<file path="config.mk">
export PLATFORM = ihp-sg13g2
export DESIGN_NAME = sw_debounce_8
export DESIGN_NICKNAME = d
export VERILOG_FILES = /design/src/rtl/ego1_pkg.sv /design/src/rtl/sw_debounce_ch.sv /design/src/rtl/sw_debounce_8.sv
export SDC_FILE = /design/constraint.sdc
export NUM_CORES = 1
export LEC_CHECK = 0
export ABC_AREA = 1
export BUFFER_PORTS_ARGS = -buffer_cell sg13g2_buf_2
export CAP_MARGIN = 20
export CORE_ASPECT_RATIO = 1.1
export CORE_UTILIZATION = 60
export CTS_CLUSTER_DIAMETER = 40
export DETAILED_ROUTE_END_ITERATION = 10
export GPL_ROUTABILITY_DRIVEN = 0
export PLACE_DENSITY = 0.81
export SKIP_CTS_REPAIR_TIMING = 1
export SLEW_MARGIN = 20
export SYNTH_ARGS = -nofsm -noshare
export SYNTH_HDL_FRONTEND = slang
export SYNTH_HIERARCHICAL = 1
export SYNTH_SLANG_ARGS = --single-unit
</file>
<file path="constraint.sdc">
create_clock -name sys_clk_in -period 1.95 [get_ports sys_clk_in]
set_clock_uncertainty 0.15 [all_clocks]
set_input_delay 0.0975 -clock sys_clk_in [delete_from_list [all_inputs] [get_ports sys_clk_in]]
set_output_delay 0.0975 -clock sys_clk_in [all_outputs]
set_load 0.01 [all_outputs]
</file>
<file path="src/rtl/ego1_pkg.sv">
// Board-level constants and shared types for the EGO1 input-conditioning blocks.
package ego1_pkg;

  localparam int unsigned SYS_CLK_HZ  = 100_000_000;
  localparam int unsigned DEBOUNCE_MS = 20;

  // Encoding is {debounced level, counting}.
  typedef enum logic [1:0] {
    STABLE_LO = 2'b00,
    SETTLE_HI = 2'b01,
    STABLE_HI = 2'b10,
    SETTLE_LO = 2'b11
  } db_state_t;

  function automatic int unsigned ms_to_cycles(input int unsigned ms);
    return (SYS_CLK_HZ / 1000) * ms;
  endfunction

endpackage

</file>
<file path="src/rtl/sw_debounce_ch.sv">
// One switch channel: 2-FF synchroniser, settle counter and level FSM with
// registered one-cycle rise/fall pulses.
module sw_debounce_ch
  import ego1_pkg::*;
#(
  parameter int unsigned STABLE_CYCLES = ms_to_cycles(DEBOUNCE_MS),
  parameter int unsigned CNT_W         = $clog2(STABLE_CYCLES)
) (
  input  logic clk,
  input  logic rst_n,
  input  logic pin,
  output logic db,
  output logic rise,
  output logic fall
);

  localparam logic [CNT_W-1:0] CNT_LAST = CNT_W'(STABLE_CYCLES - 1);
  localparam logic [CNT_W-1:0] CNT_ONE  = CNT_W'(1);

  logic             r_sync1;
  logic             r_sync2;
  logic [CNT_W-1:0] r_cnt;
  db_state_t        r_state;
  logic             r_rise;
  logic             r_fall;

  always_ff @(posedge clk or negedge rst_n) begin
    if (!rst_n) begin
      r_sync1 <= 1'b0;
      r_sync2 <= 1'b0;
      r_cnt   <= '0;
      r_state <= STABLE_LO;
      r_rise  <= 1'b0;
      r_fall  <= 1'b0;
    end else begin
      r_sync1 <= pin;
      r_sync2 <= r_sync1;
      r_rise  <= 1'b0;
      r_fall  <= 1'b0;
      case (r_state)
        STABLE_LO: begin
          if (r_sync2) begin
            r_state <= SETTLE_HI;
            r_cnt   <= CNT_ONE;
          end
        end
        SETTLE_HI: begin
          if (!r_sync2) begin
            r_state <= STABLE_LO;
            r_cnt   <= '0;
          end else if (r_cnt == CNT_LAST) begin
            r_state <= STABLE_HI;
            r_rise  <= 1'b1;
            r_cnt   <= '0;
          end else begin
            r_cnt <= r_cnt + CNT_ONE;
          end
        end
        STABLE_HI: begin
          if (!r_sync2) begin
            r_state <= SETTLE_LO;
            r_cnt   <= CNT_ONE;
          end
        end
        SETTLE_LO: begin
          if (r_sync2) begin
            r_state <= STABLE_HI;
            r_cnt   <= '0;
          end else if (r_cnt == CNT_LAST) begin
            r_state <= STABLE_LO;
            r_fall  <= 1'b1;
            r_cnt   <= '0;
          end else begin
            r_cnt <= r_cnt + CNT_ONE;
          end
        end
        default: begin
          r_state <= STABLE_LO;
          r_cnt   <= '0;
        end
      endcase
    end
  end

  // The level bit of the state encoding is the debounced output itself.
  assign db   = r_state[1];
  assign rise = r_rise;
  assign fall = r_fall;

endmodule

</file>
<file path="src/rtl/sw_debounce_8.sv">
// Eight-channel slide-switch conditioner: independent debounced levels,
// per-channel edge pulses and a combined any-edge pulse.
module sw_debounce_8
  import ego1_pkg::*;
#(
  parameter int unsigned N_CH          = 8,
  parameter int unsigned STABLE_CYCLES = ms_to_cycles(DEBOUNCE_MS),
  parameter int unsigned CNT_W         = $clog2(STABLE_CYCLES)
) (
  input  logic            sys_clk_in,
  input  logic            sys_rst_n,
  input  logic [N_CH-1:0] sw_pin,
  output logic [N_CH-1:0] sw_db,
  output logic [N_CH-1:0] sw_rise,
  output logic [N_CH-1:0] sw_fall,
  output logic            sw_any
);

  for (genvar g = 0; g < N_CH; g++) begin : g_ch
    sw_debounce_ch #(
      .STABLE_CYCLES(STABLE_CYCLES),
      .CNT_W        (CNT_W)
    ) u_ch (
      .clk  (sys_clk_in),
      .rst_n(sys_rst_n),
      .pin  (sw_pin[g]),
      .db   (sw_db[g]),
      .rise (sw_rise[g]),
      .fall (sw_fall[g])
    );
  end

  // Pulses are already registered, so this OR adds no path from sw_pin.
  assign sw_any = |{sw_rise, sw_fall};

endmodule
</file>
==> results of run 1 <==
==> stage by stage <==
stage | hold WS, ns | cell area, sq um | TNS [ns] | utilization [%] | cells
after floorplan | -0.0203 | 19300 | 0 | - | 1254
after global placement | 0.0347 | 20000 | 0 | 63.4 | 1344
after detailed placement | 0.0342 | 20000 | 0 | 63.4 | 1344
after CTS | -0.290 | 22500 | -0.117 | 71.1 | 1416
after global routing | 0.0345 | 23400 | -2.28 | 74.2 | 1531
final | 0.0359 | 23400 | -0.483 | 74.2 | 1531
==> registers in the layout (all words and copies together), names as in the netlist <==
signal,cells
g_ch.u_ch/fall,8
g_ch.u_ch/r_cnt,168
g_ch.u_ch/r_sync1,8
g_ch.u_ch/rise,8
g_ch.u_ch/r_sync2,8
g_ch.u_ch/r_state,16
==> worst min path at each step <==
stage / startpoint / to / slack, ns / cells after the start
6_report: sys_rst_n / g_ch[7].u_ch/r_cnt[11] / 0.04 / 2
3_5_place_dp: g_ch[3].u_ch/r_sync1 / g_ch[3].u_ch/r_sync2 / 0.03 / 0
5_1_grt: sys_rst_n / g_ch[2].u_ch/r_cnt[8] / 0.03 / 2
3_3_place_gp: g_ch[3].u_ch/r_sync1 / g_ch[3].u_ch/r_sync2 / 0.03 / 0
2_1_floorplan: sw_pin[0] / g_ch[0].u_ch/r_sync1 / -0.02 / 0
4_1_cts: sw_pin[0] / g_ch[0].u_ch/r_sync1 / -0.29 / 1
==> layer usage <==
metal   global-route usage [%]  wire, um  vias to the layer above
Metal3                    12.5     12500                      345
Metal4                   0.265      1850                        2
Metal5                       0         0                        -
Metal1                       -         -                     4867
Metal2                    24.6     18500                     4284
==> worst max-delay path, cell delays in order, from the launching register on <==
cell and delay, ns:
dfrbpq_2 0.20, buf_1 0.07, buf_1 0.06, buf_1 0.06, buf_1 0.07, buf_1 0.06
buf_1 0.07, buf_1 0.08, buf_1 0.07, buf_1 0.06, buf_1 0.08, buf_1 0.09
buf_1 0.09, buf_1 0.07, buf_1 0.08, buf_1 0.07, buf_1 0.08, buf_1 0.08
buf_1 0.08, buf_1 0.08, nand4_1 0.15, a21oi_1 0.13
==> power groups by stage <==
stage	Sequential [mW]	Clock (mW)	Combinational, mW
3_5_place_dp	6.16	0	0.266
5_1_grt	6.12	5.61	0.390
2_1_floorplan	6.16	0	0.139
4_1_cts	6.12	5.43	0.270
6_report	6.12	5.41	0.349
3_3_place_gp	6.16	0	0.259
==> area by class of cell <==
| class | instances | area [sq um] | area share (%) |
|---|---|---|---|
| clock buffers | 58 | 2350 | 10.0 |
| repair buffers | 216 | 1720 | 7.36 |
| clock inverters | 14 | 96.2 | 0.411 |
| flip-flops and latches | 216 | 10600 | 45.3 |
| multi-input cells | 803 | 7390 | 31.6 |
| inverters | 224 | 1240 | 5.29 |
==> cells in the mapped netlist <==
cell type	instances
nand3b_1	7
nor2b_2	3
nand3_1	89
a21o_1	5
inv_1	216
nor2_2	24
nand4_1	39
nor2_1	112
nand2_1	133
buf_2	1
and2_1	10
dfrbpq_1	216
a221oi_1	2
nor3_2	31
nor4_1	22
nor2b_1	25
o21ai_1	118
buf_1	10
nand2_2	28
nor3_1	41
a21oi_1	103
nand2b_1	1
and3_1	7
nand2b_2	1
inv_2	7
xnor2_1	2
inv_4	1
==> logic make-up after synthesis <==
kind of cell / after synthesis
DFF: 216
and+or+nand+nor: 573
buffers and inverters: 235
xor gates and xnor gates: 2
AOI/OAI and AO/OA: 228
==> impl_metrics.env, run 1 <==
export IMPL_power_mw=11.9
export IMPL_worstSetupEndpoint="g_ch[6].u_ch/r_cnt[3]"
export IMPL_yosys_warning_total=11
export IMPL_hold_path_class="input port to async pin"
export IMPL_grt_antenna_before_repair=0
export IMPL_clock_tree_htree_level_count=3
export IMPL_worstRegToRegCells=21
export IMPL_pre_cts_ws_ns=0.0738
export IMPL_layout_cells_most_common="inv_1"
export IMPL_netSwitchingFraction_pct=15.4
export IMPL_summed_instance_area_of_the_synthesized_netlist_sq_um=19300
export IMPL_reg2reg_setup_slack_ns=-0.22
export IMPL_wl_per_cell_um=21.5
export IMPL_syn_mean_instance_area_sq_um=15.4
export IMPL_ys_seq_elements=216
export IMPL_worst_setup_path_type="flop to flop"
export IMPL_violations_in_the_final_reports="setup timing"
export IMPL_grt_usage_pct=8.98
export IMPL_synth_top_cells_by_area="dfrbpq_1 (55%), inv_1 (6.1%), o21ai_1 (5.6%)"
export IMPL_synth_cell_types=27
export IMPL_worst_setup_path_end_kind="flop"
export IMPL_p_clk_share_pct=45.5
export IMPL_initial_utilization_pct=61.1
export IMPL_drc_errors=0
export IMPL_run_status="complete, but fails checks"
export IMPL_max_vdd_ir_drop_v=0.00991
export IMPL_final_min_period_over_clock_period_pct=111
export IMPL_timing_critical_path_required_ns=1.96
export IMPL_r2r_end="g_ch[6].u_ch/r_cnt[3]"
export IMPL_synth_net_count=1264
export IMPL_power_switching_mw=1.83
export IMPL_first_pass_grt_wire_length_um=50700
export IMPL_row_count=49
export IMPL_dp_hpwl_um=21500
export IMPL_power_frac_seq_pct=51.5
export IMPL_slew_limit_headroom_pct=89.9
export IMPL_route_antenna_remaining_nets=0
export IMPL_detailroute_via_count=9498
export IMPL_synthesis_instances=1254
export IMPL_drive_gt1_share_pct=14.0
export IMPL_worstSetupStartpointType="flop"
export IMPL_io_pins=35
export IMPL_clock_latency_ns=0.30
export IMPL_netlist_top_cell_by_area="dfrbpq_1"
export IMPL_clock_tree_buffer_depth=3
export IMPL_ctsRootBufferMaster="buf_8"
export IMPL_die_w_um=206
export IMPL_global_route_overflow_total=0
export IMPL_fraction_of_synthesized_area_in_multiplexers_pct=0
export IMPL_worstMarginPinSlew_ns=0.253
export IMPL_maxSlewViolCount=0
export IMPL_antenna_cells=0
export IMPL_critPathLaunch="g_ch[6].u_ch/r_cnt[1]"
export IMPL_drt_pass1_iter_count=5
export IMPL_num_nets_final=1515
export IMPL_rsz0062_at_grt="true"
export IMPL_pins_over_their_fanout_limit=0
export IMPL_cts_sink_cnt=216
export IMPL_reg2reg_from="g_ch[6].u_ch/r_cnt[1]"
export IMPL_achievable_frequency_mhz=461
export IMPL_cellLeakagePower_nw=682
export IMPL_report_final_setup_viol=10
export IMPL_period_minus_slack_ns=2.17
export IMPL_yosys_area_top_type_share_pct=54.9
export IMPL_worst_endpoint_arrival_ns=2.18
export IMPL_layout_common_cells="inv_1 (223), dfrbpq_1 (203), buf_1 (170), nand2_1 (131), o21ai_1 (118)"
export IMPL_route_detailed_vias_per_inst=6.20
export IMPL_wirelength_um=32900
export IMPL_grt_max_degree=9
export IMPL_synth_compound_area_share_pct=10.9
export IMPL_cts_tree="built"
export IMPL_n_fill_cell=1304
export IMPL_initialDrtViolationCount=554
export IMPL_synth_comb_area_leader="simple AND/OR/NAND/NOR gates"
export IMPL_io_buffers=34
export IMPL_maxCapViolCount=0
export IMPL_comb_power_share_pct=2.9
export IMPL_first_global_vias=8650
export IMPL_final_critical_path_setup_slack_ns=-0.217
export IMPL_yosys_area_share_simple_pct=27.2
export IMPL_num_tap_cells=0
export IMPL_dieHeight_um=223
export IMPL_tritoncts_num_buffers=44
export IMPL_crit_fanout=4
export IMPL_synth_xor_xnor_area_share_pct=0.151
export IMPL_timing_hold_violations_final=0
export IMPL_p_per_area_nw_per_um2=508
export IMPL_power_report_internal_total_mw=10.0
export IMPL_core_sq_um=31600
export IMPL_sequential_cell_area_fraction_in_the_yosys_report_pct=54.9
export IMPL_syn2layout_area_growth_pct=21.4
export IMPL_clock_transition_at_the_registers_of_the_reported_paths_ns=0.02
export IMPL_fp_dieArea_sq_um=45900
No activity file was read; power rests on OpenSTA's default activity.
==> inputs of run 2 (changes only) <==
--- a/config.mk
+++ b/config.mk
@@ -9,11 +9,10 @@
 export BUFFER_PORTS_ARGS = -buffer_cell sg13g2_buf_2
 export CAP_MARGIN = 20
 export CORE_ASPECT_RATIO = 1.1
-export CORE_UTILIZATION = 60
+export CORE_UTILIZATION = 40
 export CTS_CLUSTER_DIAMETER = 40
 export DETAILED_ROUTE_END_ITERATION = 10
 export GPL_ROUTABILITY_DRIVEN = 0
-export PLACE_DENSITY = 0.81
 export SKIP_CTS_REPAIR_TIMING = 1
 export SLEW_MARGIN = 20
 export SYNTH_ARGS = -nofsm -noshare
==> impl_metrics.env, run 2 (synthesis results as in run 1) <==
export IMPL_run_status="complete, no violations"
export IMPL_pre_cts_ws_ns=0.0875
export IMPL_cp_cell_instances="nand2_2, nor3_2, nand3_1, nor3_2, buf_1, buf_1, buf_1, buf_1, buf_1, buf_1, buf_1, buf_1, buf_1, buf_1, buf_1, buf_1, o21ai_1, inv_1, o21ai_1"
export IMPL_num_tap_cells=0
export IMPL_crit_fanout=3
export IMPL_route_antenna_remaining_nets=0
export IMPL_largest_register_ff_count=168
export IMPL_period_minus_slack_ns=1.95
export IMPL_row_count=60
export IMPL_critPathBufInv=13
export IMPL_dp_hpwl_um=21700
export IMPL_cts_sink_cnt=216
export IMPL_drt_metal2_wl_um=16600
export IMPL_fp_dieArea_sq_um=64800
export IMPL_critical_path_slowest_cell="dfrbpq_2"
export IMPL_first_pass_grt_wire_length_um=49500
export IMPL_layout_cells_most_common="inv_1"
export IMPL_ctsRootBufferMaster="buf_8"
export IMPL_cts_tree="built"
export IMPL_wl_per_cell_um=20.0
export IMPL_final_min_period_over_clock_period_pct=99.9
export IMPL_wirelength_um=30000
export IMPL_drive_gt1_share_pct=15.6
export IMPL_largest_register="g_ch.u_ch/r_cnt"
export IMPL_p_per_area_nw_per_um2=546
export IMPL_die_w_um=244
export IMPL_final_critical_path_setup_slack_ns=0.00227
export IMPL_dieHeight_um=265
export IMPL_achievable_frequency_mhz=513
export IMPL_crit_path_frequent_cell="buf_1"
export IMPL_report_final_setup_viol=0
export IMPL_drt_pass1_iter_count=5
export IMPL_num_nets_final=1476
export IMPL_slew_limit_headroom_pct=89.4
export IMPL_layout_common_cells="inv_1 (225), dfrbpq_1 (204), nand2_1 (132), o21ai_1 (118), buf_1 (117)"
export IMPL_largest_registers_in_the_final_layout="g_ch.u_ch/r_cnt: 168 flops, g_ch.u_ch/r_state: 16 flops"
export IMPL_maxCapViolCount=0
export IMPL_metal4RoutedLength_um=576
export IMPL_cpLargestDelayFamily="buffers and inverters"
export IMPL_grt_max_degree=9
export IMPL_route_detailed_vias_per_inst=5.94
export IMPL_detailroute_via_count=8935
export IMPL_worst_setup_path_type="flop to flop"
export IMPL_drc_errors=0
export IMPL_metal3_length_um=12800
export IMPL_grt_antenna_before_repair=0
export IMPL_crit_path_max_incr_delay_ns=0.19
export IMPL_cellLeakagePower_nw=1640
export IMPL_max_vdd_ir_drop_v=0.0119
export IMPL_io_buffers=34
export IMPL_multi_input_area_sq_um=7390
export IMPL_core_sq_um=47400
export IMPL_register_area_sq_um=10600
export IMPL_clock_transition_at_the_registers_of_the_reported_paths_ns=0.03
export IMPL_io_pins=35
export IMPL_initialDrtViolationCount=470
export IMPL_pins_over_their_fanout_limit=0
export IMPL_first_global_vias=8732
export IMPL_worstSetupStartpointType="flop"
export IMPL_clock_tree_buffer_depth=3
export IMPL_rsz0062_at_grt="true"
export IMPL_hold_path_class="flop to flop"
export IMPL_initial_utilization_pct=40.7
export IMPL_maxSlewViolCount=0
export IMPL_worst_endpoint_arrival_ns=1.99
export IMPL_antenna_cells=0
export IMPL_tritoncts_num_buffers=50
export IMPL_global_route_overflow_total=0
export IMPL_worst_setup_path_end_kind="flop"
export IMPL_worstMarginPinSlew_ns=0.265
export IMPL_syn2layout_area_growth_pct=22.8
export IMPL_timing_hold_violations_final=0
export IMPL_timing_critical_path_required_ns=1.99
export IMPL_grt_usage_pct=6.12
export IMPL_clock_latency_ns=0.31
export IMPL_layout_core_utilization_pct=50.0
export IMPL_clock_tree_htree_level_count=3
export IMPL_n_fill_cell=2660
[run 2: metrics by stage]
stage / cell area (sq um) / setup TNS, ns / hold slack (ns) / total power, mW / std cells
after global placement: 20100 / 0 / 0.0345 / 6.43 / 1349
after CTS: 23100 / 0 / -0.302 / 13.0 / 1438
after global routing: 23700 / -0.916 / 0.0436 / 13.2 / 1503
after detailed placement: 20100 / 0 / 0.0342 / 6.43 / 1349
final: 23700 / 0 / 0.0364 / 12.9 / 1503
after floorplan: 19300 / 0 / -0.0203 / 6.30 / 1254
[run 2: worst paths after layout]
| path | startpoint | to | slack (ns) | depth (start not counted) |
|---|---|---|---|---|
| min | g_ch[2].u_ch/r_sync1 | g_ch[2].u_ch/r_sync2 | 0.04 | 0 |
| max in group asynchronous | sys_rst_n | g_ch[6].u_ch/r_sync1 | 0.73 | 5 |
| max reg2reg | g_ch[0].u_ch/r_cnt[1] | g_ch[0].u_ch/r_cnt[9] | 0.002 | 19 |
| min reg2reg | g_ch[2].u_ch/r_sync1 | g_ch[2].u_ch/r_sync2 | 0.04 | 0 |
| min in group asynchronous | sys_rst_n | g_ch[5].u_ch/r_cnt[3] | 0.29 | 2 |
| max | g_ch[0].u_ch/r_cnt[1] | g_ch[0].u_ch/r_cnt[9] | 0.002 | 19 |
[run 2: per-layer routing]
layer,vias up,global-route usage (%),part of all wire [%]
Metal1,4803,-,-
Metal2,3991,15.4,55
Metal3,141,9.67,43
Metal4,0,0,1.9
Metal5,-,0,0
[run 2: report_power, final]
group          total (mW)  internal [mW]  switching, mW
logic               0.296         0.0924          0.204
registers            6.12           6.08         0.0434
clock network        6.50           4.75           1.76
total                12.9           10.9           2.00
[run 2: final cells by class]
| type | instances | share of cell area [%] |
|---|---|---|
| repair buffers | 171 | 6.00 |
| clock inverters | 17 | 0.514 |
| inverters | 224 | 5.23 |
| clock buffers | 72 | 12.2 |
| flip-flops and latches | 216 | 44.8 |
| multi-input cells | 803 | 31.2 |
==> inputs of run 3 (changes only) <==
--- a/config.mk
+++ b/config.mk
@@ -13,6 +13,7 @@
 export CTS_CLUSTER_DIAMETER = 40
 export DETAILED_ROUTE_END_ITERATION = 10
 export GPL_ROUTABILITY_DRIVEN = 0
+export PLACE_DENSITY_LB_ADDON = 0.08
 export SKIP_CTS_REPAIR_TIMING = 1
 export SLEW_MARGIN = 20
 export SYNTH_ARGS = -nofsm -noshare
==> impl_metrics.env, run 3 (synthesis results as in run 1) <==
export IMPL_layout_cells_most_common="inv_1"
export IMPL_pins_over_their_fanout_limit=0
export IMPL_grt_antenna_before_repair=0
export IMPL_layout_common_cells="inv_1 (223), dfrbpq_1 (203), nand2_1 (132), o21ai_1 (118), buf_1 (113)"
export IMPL_p_per_area_nw_per_um2=539
export IMPL_num_nets_final=1474
export IMPL_n_fill_cell=2756
export IMPL_metal3_usage_pct=10.2
export IMPL_hold_path_class="flop to flop"
export IMPL_register_area_sq_um=10600
export IMPL_ctsRootBufferMaster="buf_8"
export IMPL_power_frac_seq_pct=48.3
export IMPL_worstMarginPinSlew_ns=0.283
export IMPL_worstSetupStartpointType="flop"
export IMPL_period_minus_slack_ns=1.93
export IMPL_first_pass_grt_wire_length_um=50000
export IMPL_rsz0062_at_grt="true"
export IMPL_comb_power_share_pct=2.4
export IMPL_timing_hold_violations_final=0
export IMPL_drt_pass1_iter_count=4
export IMPL_worst_setup_path_type="flop to flop"
export IMPL_largest_registers_in_the_final_layout="g_ch.u_ch/r_cnt: 168 flops, g_ch.u_ch/r_state: 16 flops"
export IMPL_maxSlewViolCount=0
export IMPL_largest_register="g_ch.u_ch/r_cnt"
export IMPL_slew_limit_headroom_pct=88.7
export IMPL_dieHeight_um=265
export IMPL_grt_most_used_layer="Metal2"
export IMPL_initialDrtViolationCount=371
export IMPL_timing_critical_path_required_ns=1.99
export IMPL_syn2layout_area_growth_pct=22.0
export IMPL_route_antenna_remaining_nets=0
export IMPL_final_min_period_over_clock_period_pct=99.0
export IMPL_dp_hpwl_um=22400
export IMPL_max_vdd_ir_drop_v=0.00935
export IMPL_worst_hold_margin_ns=0.0404
export IMPL_setup_tns_final_ns=0
export IMPL_route_detailed_vias_per_inst=5.79
export IMPL_wirelength_um=30600
export IMPL_die_w_um=244
export IMPL_first_global_vias=8666
export IMPL_maxCapViolCount=0
export IMPL_worstHoldStart="g_ch[4].u_ch/r_sync1"
export IMPL_critPathLaunch="g_ch[0].u_ch/r_cnt[1]"
export IMPL_reg2reg_from="g_ch[0].u_ch/r_cnt[1]"
export IMPL_grt_max_degree=9
export IMPL_io_buffers=34
export IMPL_global_route_overflow_total=0
export IMPL_netSwitchingFraction_pct=15.8
export IMPL_multi_input_area_sq_um=7380
export IMPL_grt_metal4_usage_pct=0
export IMPL_power_switching_mw=2.00
export IMPL_detailroute_via_count=8681
export IMPL_clock_tree_buffer_depth=3
export IMPL_p_clk_share_pct=49.3
export IMPL_num_tap_cells=0
export IMPL_largest_register_ff_count=168
export IMPL_drc_errors=0
export IMPL_drive_gt1_share_pct=15.9
export IMPL_io_pins=35
export IMPL_initial_utilization_pct=40.7
export IMPL_achievable_frequency_mhz=518
export IMPL_grt_usage_pct=6.27
export IMPL_worst_setup_path_end_kind="flop"
export IMPL_run_status="complete, no violations"
export IMPL_use_metal2_pct=15.3
export IMPL_clock_tree_htree_level_count=3
export IMPL_core_sq_um=47400
export IMPL_power_report_internal_total_mw=10.7
export IMPL_cellLeakagePower_nw=1620
export IMPL_row_count=60
export IMPL_antenna_cells=0
export IMPL_report_final_setup_viol=0
export IMPL_cts_tree="built"
export IMPL_wl_per_cell_um=20.4
export IMPL_fp_dieArea_sq_um=64800
export IMPL_clock_latency_ns=0.31
export IMPL_crit_fanout=4
export IMPL_cts_sink_cnt=216
export IMPL_tritoncts_num_buffers=56
export IMPL_clock_transition_at_the_registers_of_the_reported_paths_ns=0.02
export IMPL_worst_endpoint_arrival_ns=1.98
run 3: path summary, 6_finish.rpt:
kind | end | slack [ns] | cells past startpoint
worst max-delay path | g_ch[0].u_ch/r_cnt[20] | 0.02 | 12
worst min-delay path | g_ch[4].u_ch/r_sync2 | 0.04 | 0
worst max register to register | g_ch[0].u_ch/r_cnt[20] | 0.02 | 12
worst min register to register | g_ch[4].u_ch/r_sync2 | 0.04 | 0
max in group asynchronous | g_ch[0].u_ch/r_state[1] | 0.77 | 5
min in group asynchronous | g_ch[1].u_ch/r_cnt[5] | 0.25 | 2
run 3: final cells by class:
type / instances / share of cell area, %
Inverter: 224 / 5.26
Timing Repair Buffer: 163 / 5.86
Sequential cell: 216 / 45.1
Clock inverter: 24 / 0.733
Clock buffer: 70 / 11.6
Multi-Input combinational cell: 803 / 31.4
run 3: metrics by stage:
stage / instance area, sq um / setup slack (ns) / utilization, % / total power [mW] / cells
floorplan: 19300 / 0.227 / - / 6.30 / 1254
global placement: 20100 / 0.115 / 42.4 / 6.44 / 1353
detailed placement: 20100 / 0.0670 / 42.4 / 6.44 / 1353
CTS: 23000 / 0.0681 / 48.6 / 12.7 / 1447
global route: 23500 / -0.0826 / 49.7 / 13.0 / 1500
finish: 23500 / 0.0188 / 49.7 / 12.7 / 1500
run 3: worst max-delay path, cell delays in order, from the launching register on:
cell	delay (ns)
dfrbpq_2	0.19
nand2_2	0.06
nor3_2	0.15
nand3_1	0.19
nor3_2	0.16
nand4_1	0.20
nor3_2	0.14
nand3_1	0.14
nor3_2	0.19
nand2_2	0.10
nand2_2	0.04
nand3_1	0.07
nand2_1	0.04
run 3: per-layer routing:
layer | wire [um] | vias up
Metal1 | - | 4805
Metal2 | 17000 | 3809
Metal3 | 13300 | 67
Metal4 | 260 | 0
Metal5 | 0 | -
run 3: power by group through the flow:
stage	combinational [mW]	sequential (mW)	clock (mW)
floorplan	0.139	6.16	0
global placement	0.276	6.16	0
detailed placement	0.275	6.16	0
CTS	0.277	6.12	6.34
global route	0.340	6.13	6.52
finish	0.299	6.12	6.26
